### config.mk
export PLATFORM = ihp-sg13g2
export DESIGN_NAME = var_delay_line
export DESIGN_NICKNAME = d
export VERILOG_FILES = /design/src/rtl/dline_pkg.sv /design/src/rtl/dline_chan.sv /design/src/rtl/var_delay_line.sv
export SDC_FILE = /design/constraint.sdc
export NUM_CORES = 1
export LEC_CHECK = 0
export CORE_UTILIZATION = 33
export CTS_BUF_LIST = sg13g2_buf_4 sg13g2_buf_8 sg13g2_buf_16
export DETAILED_ROUTE_END_ITERATION = 12
export DONT_BUFFER_PORTS = 1
export PLACE_DENSITY = 0.54
export SETUP_SLACK_MARGIN = 0.02
export SYNTH_ARGS = -nofsm -noshare
export SYNTH_HDL_FRONTEND = slang
export SYNTH_SLANG_ARGS = --single-unit
### constraint.sdc
create_clock -name clk -period 6.8 [get_ports clk]
set_clock_uncertainty 0.05 [all_clocks]
set_input_delay 1.36 -clock clk [delete_from_list [all_inputs] [get_ports clk]]
set_output_delay 1.36 -clock clk [all_outputs]
set_load 0.01 [all_outputs]
### src/rtl/dline_pkg.sv
// Shared helpers for the variable delay line: width derivation and packed-bus channel slicing.
package dline_pkg;

    function automatic int clog2(input int value);
        int r;
        r = 0;
        for (int v = value - 1; v > 0; v = v >> 1) begin
            r = r + 1;
        end
        return r;
    endfunction

    // Tap register width; never narrower than one bit.
    function automatic int tap_width(input int depth);
        return (clog2(depth) < 1) ? 1 : clog2(depth);
    endfunction

    // LSB of channel 'chan' inside a bus packed as {ch[N-1], ..., ch[1], ch[0]}.
    function automatic int chan_lsb(input int chan, input int data_w);
        return chan * data_w;
    endfunction

endpackage

### src/rtl/dline_chan.sv
// One channel of the delay line: DEPTH-stage shift array with a registered tap read.
module dline_chan
    import dline_pkg::*;
#(
    parameter int DATA_W = 8,
    parameter int DEPTH  = 16,
    parameter int TAP_W  = 4
) (
    input  logic              clk,
    input  logic              rst,
    input  logic              shift,
    input  logic [DATA_W-1:0] din,
    input  logic [TAP_W-1:0]  tap_sel,
    output logic [DATA_W-1:0] dout
);

    logic [DATA_W-1:0] stage_reg [DEPTH];

    always_ff @(posedge clk or posedge rst) begin
        if (rst) begin
            for (int k = 0; k < DEPTH; k++) begin
                stage_reg[k] <= '0;
            end
        end else if (shift) begin
            stage_reg[0] <= din;
            for (int k = 1; k < DEPTH; k++) begin
                stage_reg[k] <= stage_reg[k-1];
            end
        end
    end

    // Output refreshes every cycle so it stays coherent across enable gaps.
    always_ff @(posedge clk or posedge rst) begin
        if (rst) begin
            dout <= '0;
        end else begin
            dout <= stage_reg[tap_sel];
        end
    end

endmodule

### src/rtl/var_delay_line.sv
// Multi-channel delay line with loadable, clamped tap and valid chain.
// Optional DLINE_TAP_GUARD_EN masks dout_vld for tap_q+1 shifts after a tap change.
module var_delay_line
    import dline_pkg::*;
#(
    parameter int  DATA_W   = 8,
    parameter int  DEPTH    = 16,
    parameter int  CHANNELS = 1,
    parameter int  TAP_RST  = 0,
    localparam int TAP_W    = tap_width(DEPTH)
) (
    input  logic                         clk,
    input  logic                         rst,
    input  logic                         en,
    input  logic                         flush,
    input  logic [CHANNELS*DATA_W-1:0]   din,
    input  logic                         din_vld,
    input  logic [TAP_W-1:0]             tap,
    input  logic                         tap_ld,
    output logic [CHANNELS*DATA_W-1:0]   dout,
    output logic                         dout_vld,
    output logic [TAP_W-1:0]             tap_q
);

    localparam logic [TAP_W-1:0] TAP_MAX = TAP_W'(DEPTH - 1);

    logic             shift;
    logic [DEPTH-1:0] vld_reg;
    logic [TAP_W-1:0] tap_reg;
    logic [TAP_W-1:0] tap_clamped;
    logic             guard_ok;

    // Flush wins over enable: the concurrent sample is dropped.
    assign shift       = en & ~flush;
    assign tap_clamped = (tap > TAP_MAX) ? TAP_MAX : tap;
    assign tap_q       = tap_reg;

    always_ff @(posedge clk or posedge rst) begin
        if (rst) begin
            vld_reg <= '0;
        end else if (flush) begin
            vld_reg <= '0;
        end else if (en) begin
            vld_reg <= {vld_reg[DEPTH-2:0], din_vld};
        end
    end

    always_ff @(posedge clk or posedge rst) begin
        if (rst) begin
            tap_reg <= TAP_W'(TAP_RST);
        end else if (tap_ld) begin
            tap_reg <= tap_clamped;
        end
    end

`ifdef DLINE_TAP_GUARD_EN
    logic [TAP_W:0] guard_cnt_reg;

    // Reloading the current tap is not a change and leaves the guard running down.
    always_ff @(posedge clk or posedge rst) begin
        if (rst) begin
            guard_cnt_reg <= '0;
        end else if (tap_ld && (tap_clamped != tap_reg)) begin
            guard_cnt_reg <= (TAP_W+1)'(tap_clamped) + (TAP_W+1)'(1);
        end else if (en && (guard_cnt_reg != '0)) begin
            guard_cnt_reg <= guard_cnt_reg - (TAP_W+1)'(1);
        end
    end

    assign guard_ok = (guard_cnt_reg == '0);
`else
    assign guard_ok = 1'b1;
`endif

    always_ff @(posedge clk or posedge rst) begin
        if (rst) begin
            dout_vld <= 1'b0;
        end else begin
            dout_vld <= vld_reg[tap_reg] & guard_ok;
        end
    end

    for (genvar gi = 0; gi < CHANNELS; gi++) begin : g_chan
        dline_chan #(
            .DATA_W (DATA_W),
            .DEPTH  (DEPTH),
            .TAP_W  (TAP_W)
        ) u_chan (
            .clk     (clk),
            .rst     (rst),
            .shift   (shift),
            .din     (din[chan_lsb(gi, DATA_W) +: DATA_W]),
            .tap_sel (tap_reg),
            .dout    (dout[chan_lsb(gi, DATA_W) +: DATA_W])
        );
    end

endmodule

==> results of run 1 <==
## cells by family after synthesis
group,after synthesis
multiplexers,168
flip-flops,157
AND/OR/NAND/NOR,46
AO/OA/AOI/OAI,34
buffers and inverters,33
## final cells by class
class,instances,area (sq um),area share [%]
clock inverter,3,16.3,0.116
inverter,1,5.44,0.0385
sequential,157,7690,54.5
timing repair buffer,58,421,2.98
multi-input combinational,248,4480,31.7
clock buffer,49,1500,10.7
## layout by cell type, fill, tap and decap left out
master and n:
buf_1 58, buf_8 33, mux2_1 132, dfrbpq_1 157, and2_1 1, nor2_1 1, nand2b_1 16, a22oi_1 18
mux4_1 36, buf_16 16, a21oi_1 16, nand2b_2 1, inv_1 4, nor2b_1 2, nand2_1 25
## worst min path at each step
stage,depth (start not counted),startpoint,to
2_1_floorplan,2,vld_reg[15],vld_reg[15]
4_1_cts,2,vld_reg[15],vld_reg[15]
5_1_grt,2,vld_reg[11],vld_reg[12]
3_3_place_gp,2,vld_reg[8],vld_reg[9]
3_5_place_dp,2,vld_reg[15],vld_reg[15]
6_report,2,vld_reg[15],vld_reg[15]
## critical path, stage by stage
cell and delay (ns):
nand2b_2 0.10, buf_1 0.16, buf_1 0.18, buf_1 0.19, buf_1 0.21, buf_1 0.25, mux2_1 0.21
## power by group through the flow
stage	Clock, W	Combinational, W	Sequential (W)
floorplan	0	0.000339	0.00183
global placement	0	0.000356	0.00189
detailed placement	0	0.000362	0.00189
CTS	0.00102	0.000365	0.00188
global route	0.00106	0.000391	0.00191
finish	0.00100	0.000361	0.00188
## per-layer routing
metal	global-route usage, %	vias up	wire length (um)	share of wire, %
Metal5	0	-	0	0
Metal4	0	0	59	0.32
Metal3	7.49	10	8270	45
Metal2	11.0	1792	9880	54
Metal1	-	1949	-	-
## through the flow
step	setup WS [ns]	power, W	cells	hold WS [ns]
3_5_place_dp	3.95	0.00225	464	0.242
6_report	4.33	0.00324	516	0.247
3_3_place_gp	3.99	0.00224	464	0.237
5_1_grt	4.21	0.00336	516	0.268
4_1_cts	4.33	0.00327	516	0.250
2_1_floorplan	2.51	0.00217	438	0.227
==> flow_summary.yaml, run 1 <==
synth:
  yosys.area.top_type: "dfrbpq_1"
  synth_area_leaders: "dfrbpq_1 59%, mux2_1 18%, mux4_1 10%"
  synthXorXnorAreaFrac_pct: 0
  avgSynthCellArea_sq_um: 29.9
  ys_warn_count: 1
  ys_seq_area_share_pct: 58.7
  yosys.area_share.simple_pct: 2.87
  synthesis.area_sq_um: 13100
  synth_cell_types: 16
  synth_nets: 456
  synth_compound_area_share_pct: 2.60
  synthTopCellsByCount: "157 x dfrbpq_1, 132 x mux2_1, 36 x mux4_1"
  yosysMostFrequentCell: "dfrbpq_1"
  synth_cells: 438
  synth_comb_area_leader: "multiplexers"
  ys_ff_latch: 157
  ys_dominant_reg_cell: "dfrbpq_1"
  synthMuxAreaShare_pct: 28.7
  synth_top_cell_area_share_pct: 58.7
routing:
  drt_iter0_drc: 167
  via_per_inst: 7.27
  wl_per_cell_um: 35.3
  wirelength_um: 18200
  drc: 0
  ant_nets: 0
  dr.pass1.iters: 4
  routed-via-count: 3751
clocking:
  cts.sinks: 157
  cts_buffers: 49
  clk_pin_slew_ns: 0.02
  cts_resized: 0
  cts_setup_buffers: 0
  cts_tree: "built"
  worstSkewPairLatency_ns: 0.37
  cts_buffer_depth: 3
  htree_levels: 5
  holdBufCountCts: 0
  clockRootBuffer: "buf_8"
power:
  p_leak_nw: 1670
  peakVddDrop_mv: 1.55
  power_switching_w: 0.000573
  comb_power_share_pct: 11.1
  switching_share_pct: 17.7
  p_clk_share_pct: 31.0
  p_int_w: 0.00266
  p_per_area_nw_per_um2: 229
  power.share.sequential_pct: 57.9
die:
  core-area_sq_um: 39100
  fp-row-count: 52
  start_util_pct: 33.5
  num_io_pins: 31
  fp.dieH_um: 234
  nWellTaps: 0
  die_w_um: 234
  die-area_sq_um: 54900
timing:
  relSlewSlack_pct: 83.3
  post-route-min-period_ns: 2.47
  setup_viol: 0
  finalHoldViolCount: 0
  rsz0062_at_grt: "no"
  period_share_pct: 36.3
  drv_fanout: 1
  tightest_slew_ns: 0.418
  tns_ns: 0
  slew_violations: 0
  max_freq_ghz: 0.405
layout:
  nets: 533
  num-fill-cells: 2332
  drive_gt1_share_pct: 9.69
  diodes: 0
  design_area_sq_um: 14100
  final_core_util_pct: 36.2
  largest_reg_flops: 128
  area_delta_synth_final_pct: 7.77
worst_setup_path:
  reg2reg_depth: 7
  cp-endpoint: "g_chan[0].u_chan.stage_reg[80]"
  cp.arrival_ns: 2.66
  crit_type: "primary input to flip-flop"
  endpoint_kind: "flip-flop"
  crit_path_start_kind: "primary input"
  reg2reg_to: "g_chan[0].u_chan.dout[6]"
  crit_fanout: 17
  regToRegStartpoint: "tap_q[0]"
  required_ns: 7.00
  reg2reg_setup_slack_ns: 4.78
  cp-startpoint: "flush"
grt:
  groute.usage.overall_pct: 4.55
  grt_max_degree: 34
  antenna_found_initial: 0
  first_global_vias: 4171
  grt_pass1_wl_um: 29000
  grt_overflow_total: 0
run:
  drv_cap: 0
worst_hold_path:
  hold_class: "flip-flop to flip-flop"
place:
  gp_congestion: 0.457
  port_buffers: 0
  place_area_sq_um: 12600
  dp_hpwl_um: 12800
status:
  violations: "fanout limit"
  status: "complete, but fails checks"
(Power assumes the default switching activity.)
==> run 2: changes to the inputs <==
--- a/config.mk
+++ b/config.mk
@@ -9,7 +9,7 @@
 export CTS_BUF_LIST = sg13g2_buf_4 sg13g2_buf_8 sg13g2_buf_16
 export DETAILED_ROUTE_END_ITERATION = 12
 export DONT_BUFFER_PORTS = 1
-export PLACE_DENSITY = 0.54
+export PLACE_DENSITY = 0.56
 export SETUP_SLACK_MARGIN = 0.02
 export SYNTH_ARGS = -nofsm -noshare
 export SYNTH_HDL_FRONTEND = slang
==> constraint.sdc (replaced) <==
create_clock -name clk -period 2 [get_ports clk]
set_clock_uncertainty 0.05 [all_clocks]
set_input_delay 0.4 -clock clk [delete_from_list [all_inputs] [get_ports clk]]
set_output_delay 0.4 -clock clk [all_outputs]
set_load 0.01 [all_outputs]
==> run 2 against run 1 <==
  * The flow still finishes with violations (fanout limit)
  * Register-to-register slack lost 4.2 ns
  * Final cell count grew 2.1%
  * Via count shrank 0.64%
  * Largest cell class unchanged
==> flow_summary.yaml, run 2 (synthesis gave the netlist of run 1 again) <==
place:
  place_area_sq_um: 12700
  place_ws_ns: 0.591
  port_buffers: 0
  dp_hpwl_um: 12800
  gp_congestion: 0.455
timing:
  holdWs_ns: 0.0348
  drv_fanout: 1
  tightest_slew_ns: 0.561
  period_share_pct: 74.2
  max_freq_ghz: 0.674
  finalHoldViolCount: 0
  setup_ws_ns: 0.515
  post-route-min-period_ns: 1.48
  relSlewSlack_pct: 77.6
  slew_violations: 0
  tns_ns: 0
  setup_viol: 0
  rsz0062_at_grt: "no"
clocking:
  cts_buffer_depth: 3
  cts_tree: "built"
  cts_resized: 0
  clk_pin_slew_ns: 0.03
  cts.sinks: 157
  clockRootBuffer: "buf_8"
  cts_buffers: 49
  htree_levels: 5
  cts_setup_buffers: 0
  worstSkewPairLatency_ns: 0.37
  holdBufCountCts: 0
layout:
  final_cell_mix: "157 x dfrbpq_1, 132 x mux2_1, 61 x buf_1"
  layout_commonest_cell: "dfrbpq_1"
  nets: 544
  drive_gt1_share_pct: 11.2
  design_area_sq_um: 14200
  area_delta_synth_final_pct: 8.57
  diodes: 0
  largest_reg_flops: 128
routing:
  wl_per_cell_um: 34.6
  top_layer: "Metal4"
  dr_wl_metal3_um: 8280
  via_per_inst: 7.07
  wirelength_um: 18200
  metal2_length_um: 9770
  drt_iter0_drc: 178
  dr.pass1.iters: 4
  wl_metal4_um: 172
  drc: 0
  ant_nets: 0
  routed-via-count: 3727
die:
  start_util_pct: 33.5
  die-area_sq_um: 54900
  fp-row-count: 52
  num_io_pins: 31
  nWellTaps: 0
  die_w_um: 234
  core-area_sq_um: 39100
  fp.dieH_um: 234
grt:
  first_global_vias: 4246
  grt_max_degree: 34
  antenna_found_initial: 0
  grt_pass1_wl_um: 29100
  groute.usage.overall_pct: 4.57
  grt_overflow_total: 0
power:
  total_power_w: 0.0110
  comb_power_share_pct: 11.1
  p_per_area_nw_per_um2: 772
  p_leak_nw: 1660
  power.share.sequential_pct: 58.0
  switching_share_pct: 17.5
  power_switching_w: 0.00192
  p_int_w: 0.00906
  p_clk_share_pct: 30.8
  peakVddDrop_mv: 6.18
worst_setup_path:
  crit_path_start_kind: "flip-flop"
  required_ns: 1.55
  regToRegStartpoint: "tap_q[2]"
  reg2reg_setup_slack_ns: 0.61
  cpLargestDelayFamily: "flip-flops"
  worst_path_max_delay_cell: "dfrbpq_1"
  crit_type: "flip-flop to output pin"
  crit_chain: "buf_1"
  crit_fanout: 8
  cp_slowest_stage_delay_ns: 0.34
  reg2reg_to: "g_chan[0].u_chan.dout[4]"
  reg2reg_depth: 4
  crit_buf_inv: 1
  endpoint_kind: "output pin"
  cp.arrival_ns: 1.03
worst_hold_path:
  hold_end: "vld_reg[13]"
  hp-start: "flush"
  whs_path_depth: 1
  hold_class: "primary input to flip-flop"
run:
  drv_cap: 0
status:
  status: "complete, but fails checks"
  violations: "fanout limit"
run 2: changes by cell type in the layout (fill, tap and decap cells not counted), sizes merged:
cell  previous run  this run
buf            107       118
run 2: how the worst max path moves through the flow:
stage	start	endpoint	cells past startpoint	slack (ns)
after global routing	tap_q[2]	tap_q[2]	1	0.45
after detailed placement	flush	g_chan[0].u_chan.stage_reg[10]	4	0.59
after global placement	tap_q[2]	g_chan[0].u_chan.dout[3]	4	0.62
final	tap_q[2]	tap_q[2]	1	0.52
after CTS	tap_q[2]	tap_q[2]	1	0.50
after floorplan	rst	dout_vld	1	0.66
run 2: layout make-up:
type                    count  area (sq um)
clock buffers              49          1500
fillers                  2323         24800
repair buffers             69           521
inverters                   1          10.9
multi-input cells         248          4480
flip-flops and latches    157          7690
clock inverters             3          16.3
run 2: layer usage:
| layer | vias to the layer above | global-route usage, % |
|---|---|---|
| Metal4 | 0 | 0 |
| Metal1 | 1966 | - |
| Metal3 | 14 | 7.64 |
| Metal5 | - | 0 |
| Metal2 | 1747 | 11.0 |
run 2: power by group through the flow:
stage,sequential [W],combinational [W],clock (W)
floorplan,0.00620,0.00115,0
global placement,0.00640,0.00121,0
detailed placement,0.00643,0.00123,0
CTS,0.00641,0.00123,0.00343
global route,0.00651,0.00133,0.00357
finish,0.00637,0.00122,0.00339
run 2: per-stage QoR:
stage	util [%]	cells
detailed placement	32.5	475
floorplan	-	438
finish	36.4	527
global route	36.4	527
global placement	32.5	475
CTS	36.4	527
==> run 3: changes to the inputs <==
--- a/config.mk
+++ b/config.mk
@@ -9,7 +9,7 @@
 export CTS_BUF_LIST = sg13g2_buf_4 sg13g2_buf_8 sg13g2_buf_16
 export DETAILED_ROUTE_END_ITERATION = 12
 export DONT_BUFFER_PORTS = 1
-export PLACE_DENSITY = 0.56
+export PLACE_DENSITY = 0.54
 export SETUP_SLACK_MARGIN = 0.02
 export SYNTH_ARGS = -nofsm -noshare
 export SYNTH_HDL_FRONTEND = slang
==> constraint.sdc (replaced) <==
create_clock -name clk -period 1.4 [get_ports clk]
set_clock_uncertainty 0.05 [all_clocks]
set_input_delay 0.28 -clock clk [delete_from_list [all_inputs] [get_ports clk]]
set_output_delay 0.28 -clock clk [all_outputs]
set_load 0.01 [all_outputs]
==> run 3 against run 2 <==
  * The flow still finishes with violations (fanout limit)
  * Utilization grew 1.4 points
  * Register-to-register slack got worse by 0.44 ns
  * Cell area grew 3.8%
  * Flip-flop and latch count did not move
  * Critical endpoint is now g_chan[0].u_chan.dout[3]
  * Largest power group unchanged
==> flow_summary.yaml, run 3 (synthesis gave the netlist of run 1 again) <==
place:
  port_buffers: 0
  gp_congestion: 0.462
  dp_hpwl_um: 13000
  dp_cells: 473
  place_area_sq_um: 12800
die:
  start_util_pct: 33.5
  fp-row-count: 52
  nWellTaps: 0
  num_io_pins: 31
  fp.dieH_um: 234
  core-area_sq_um: 39100
  die-area_sq_um: 54900
  die_w_um: 234
layout:
  design_area_sq_um: 14800
  largest_reg_flops: 128
  area_delta_synth_final_pct: 12.7
  final_cell_mix: "157 x dfrbpq_1, 132 x mux2_1, 44 x buf_1"
  final_core_util_pct: 37.8
  diodes: 0
  nets: 571
  drive_gt1_share_pct: 14.6
  layout_commonest_cell: "dfrbpq_1"
  layoutNonFillerInstCount: 554
timing:
  rsz0062_at_grt: "no"
  setup_viol: 0
  relSlewSlack_pct: 88.2
  post-route-min-period_ns: 1.23
  tns_ns: 0
  tightest_slew_ns: 0.295
  slew_violations: 0
  period_share_pct: 88.1
  finalHoldViolCount: 0
  drv_fanout: 1
  max_freq_ghz: 0.811
worst_hold_path:
  hold_class: "primary input to asynchronous set/reset pin"
clocking:
  cts.sinks: 157
  cts_setup_buffers: 0
  worstSkewPairLatency_ns: 0.37
  cts_tree: "built"
  clk_pin_slew_ns: 0.03
  cts_buffer_depth: 3
  cts_buffers: 49
  clockRootBuffer: "buf_8"
  htree_levels: 5
routing:
  wl_per_cell_um: 34.6
  drt_iter0_drc: 140
  wirelength_um: 19200
  drc: 0
  via_per_inst: 6.93
  ant_nets: 0
  dr.pass1.iters: 4
  routed-via-count: 3841
worst_setup_path:
  required_ns: 1.59
  worst_path_max_delay_cell: "dfrbpq_1"
  crit_type: "flip-flop to flip-flop"
  cpLargestDelayFamily: "buffers and inverters"
  endpoint_kind: "flip-flop"
  cp_slowest_stage_delay_ns: 0.25
  reg2reg_depth: 5
  worstSetupPathDepth: 5
  crit_path_start_kind: "flip-flop"
  cp.arrival_ns: 1.42
  crit_buf_inv: 2
  crit_chain: "buf_2 > buf_1 > mux4_1 > a22oi_1 > nand2_1"
  crit_fanout: 7
power:
  comb_power_share_pct: 11.6
  p_leak_nw: 1640
  p_per_area_nw_per_um2: 1070
  power.share.sequential_pct: 57.6
  power_switching_w: 0.00281
  peakVddDrop_mv: 20.8
  switching_share_pct: 17.7
  p_clk_share_pct: 30.8
  p_int_w: 0.0130
grt:
  antenna_found_initial: 0
  first_global_vias: 4268
  groute.usage.overall_pct: 4.73
  grt_pass1_wl_um: 29900
  grt_overflow_total: 0
  grt_max_degree: 28
status:
  violations: "fanout limit"
  status: "complete, but fails checks"
run:
  drv_cap: 0
[run 3: metal layers]
metal / routed length [um] / GRT usage [%] / vias to the layer above / share of wire [%]
Metal4: 58 / 0 / 0 / 0.30
Metal2: 10600 / 11.7 / 1806 / 55
Metal5: 0 / 0 / - / 0
Metal1: - / - / 2021 / -
Metal3: 8560 / 7.62 / 14 / 45
[run 3: power groups by stage]
stage                     logic [W]  registers, W  clock network [W]
after floorplan             0.00165       0.00886                  0
after global placement      0.00175       0.00916                  0
after detailed placement    0.00178       0.00921                  0
after CTS                   0.00184       0.00917            0.00493
after global routing        0.00198       0.00930            0.00513
final                       0.00183       0.00912            0.00487
[run 3: final timing paths]
check / from / end / slack (ns)
min in group clk: en / g_chan[0].u_chan.stage_reg[63] / 0.13
hold / removal: rst / g_chan[0].u_chan.stage_reg[15] / 0.11
max in group asynchronous: rst / g_chan[0].u_chan.stage_reg[78] / 0.76
hold reg to reg: vld_reg[4] / vld_reg[5] / 0.26
setup / recovery: tap_q[2] / g_chan[0].u_chan.dout[3] / 0.17
setup reg to reg: tap_q[2] / g_chan[0].u_chan.dout[3] / 0.17
[run 3: cell type report]
cell class	count	area (sq um)
flip-flops and latches	157	7690
repair buffers	96	1070
multi-input cells	248	4480
clock inverters	3	16.3
fillers	2298	24300
inverters	1	10.9
clock buffers	49	1500
[run 3: per-stage QoR]
step	setup WS (ns)	hold WS (ns)	power, W
5_1_grt	0.0773	0.0894	0.0164
6_report	0.167	0.109	0.0158
2_1_floorplan	0.177	0.227	0.0105
4_1_cts	0.0655	0.101	0.0159
3_5_place_dp	0.102	0.243	0.0110
3_3_place_gp	0.184	0.236	0.0109
[run 3: timing repair]
| item | in CTS | in global routing |
|---|---|---|
| setup endpoints to repair | 1 | 1 |
| endpoints found under the hold margin | 28 | 0 |
| hold buffers | 22 | 0 |
| resized for setup | 1 | 1 |
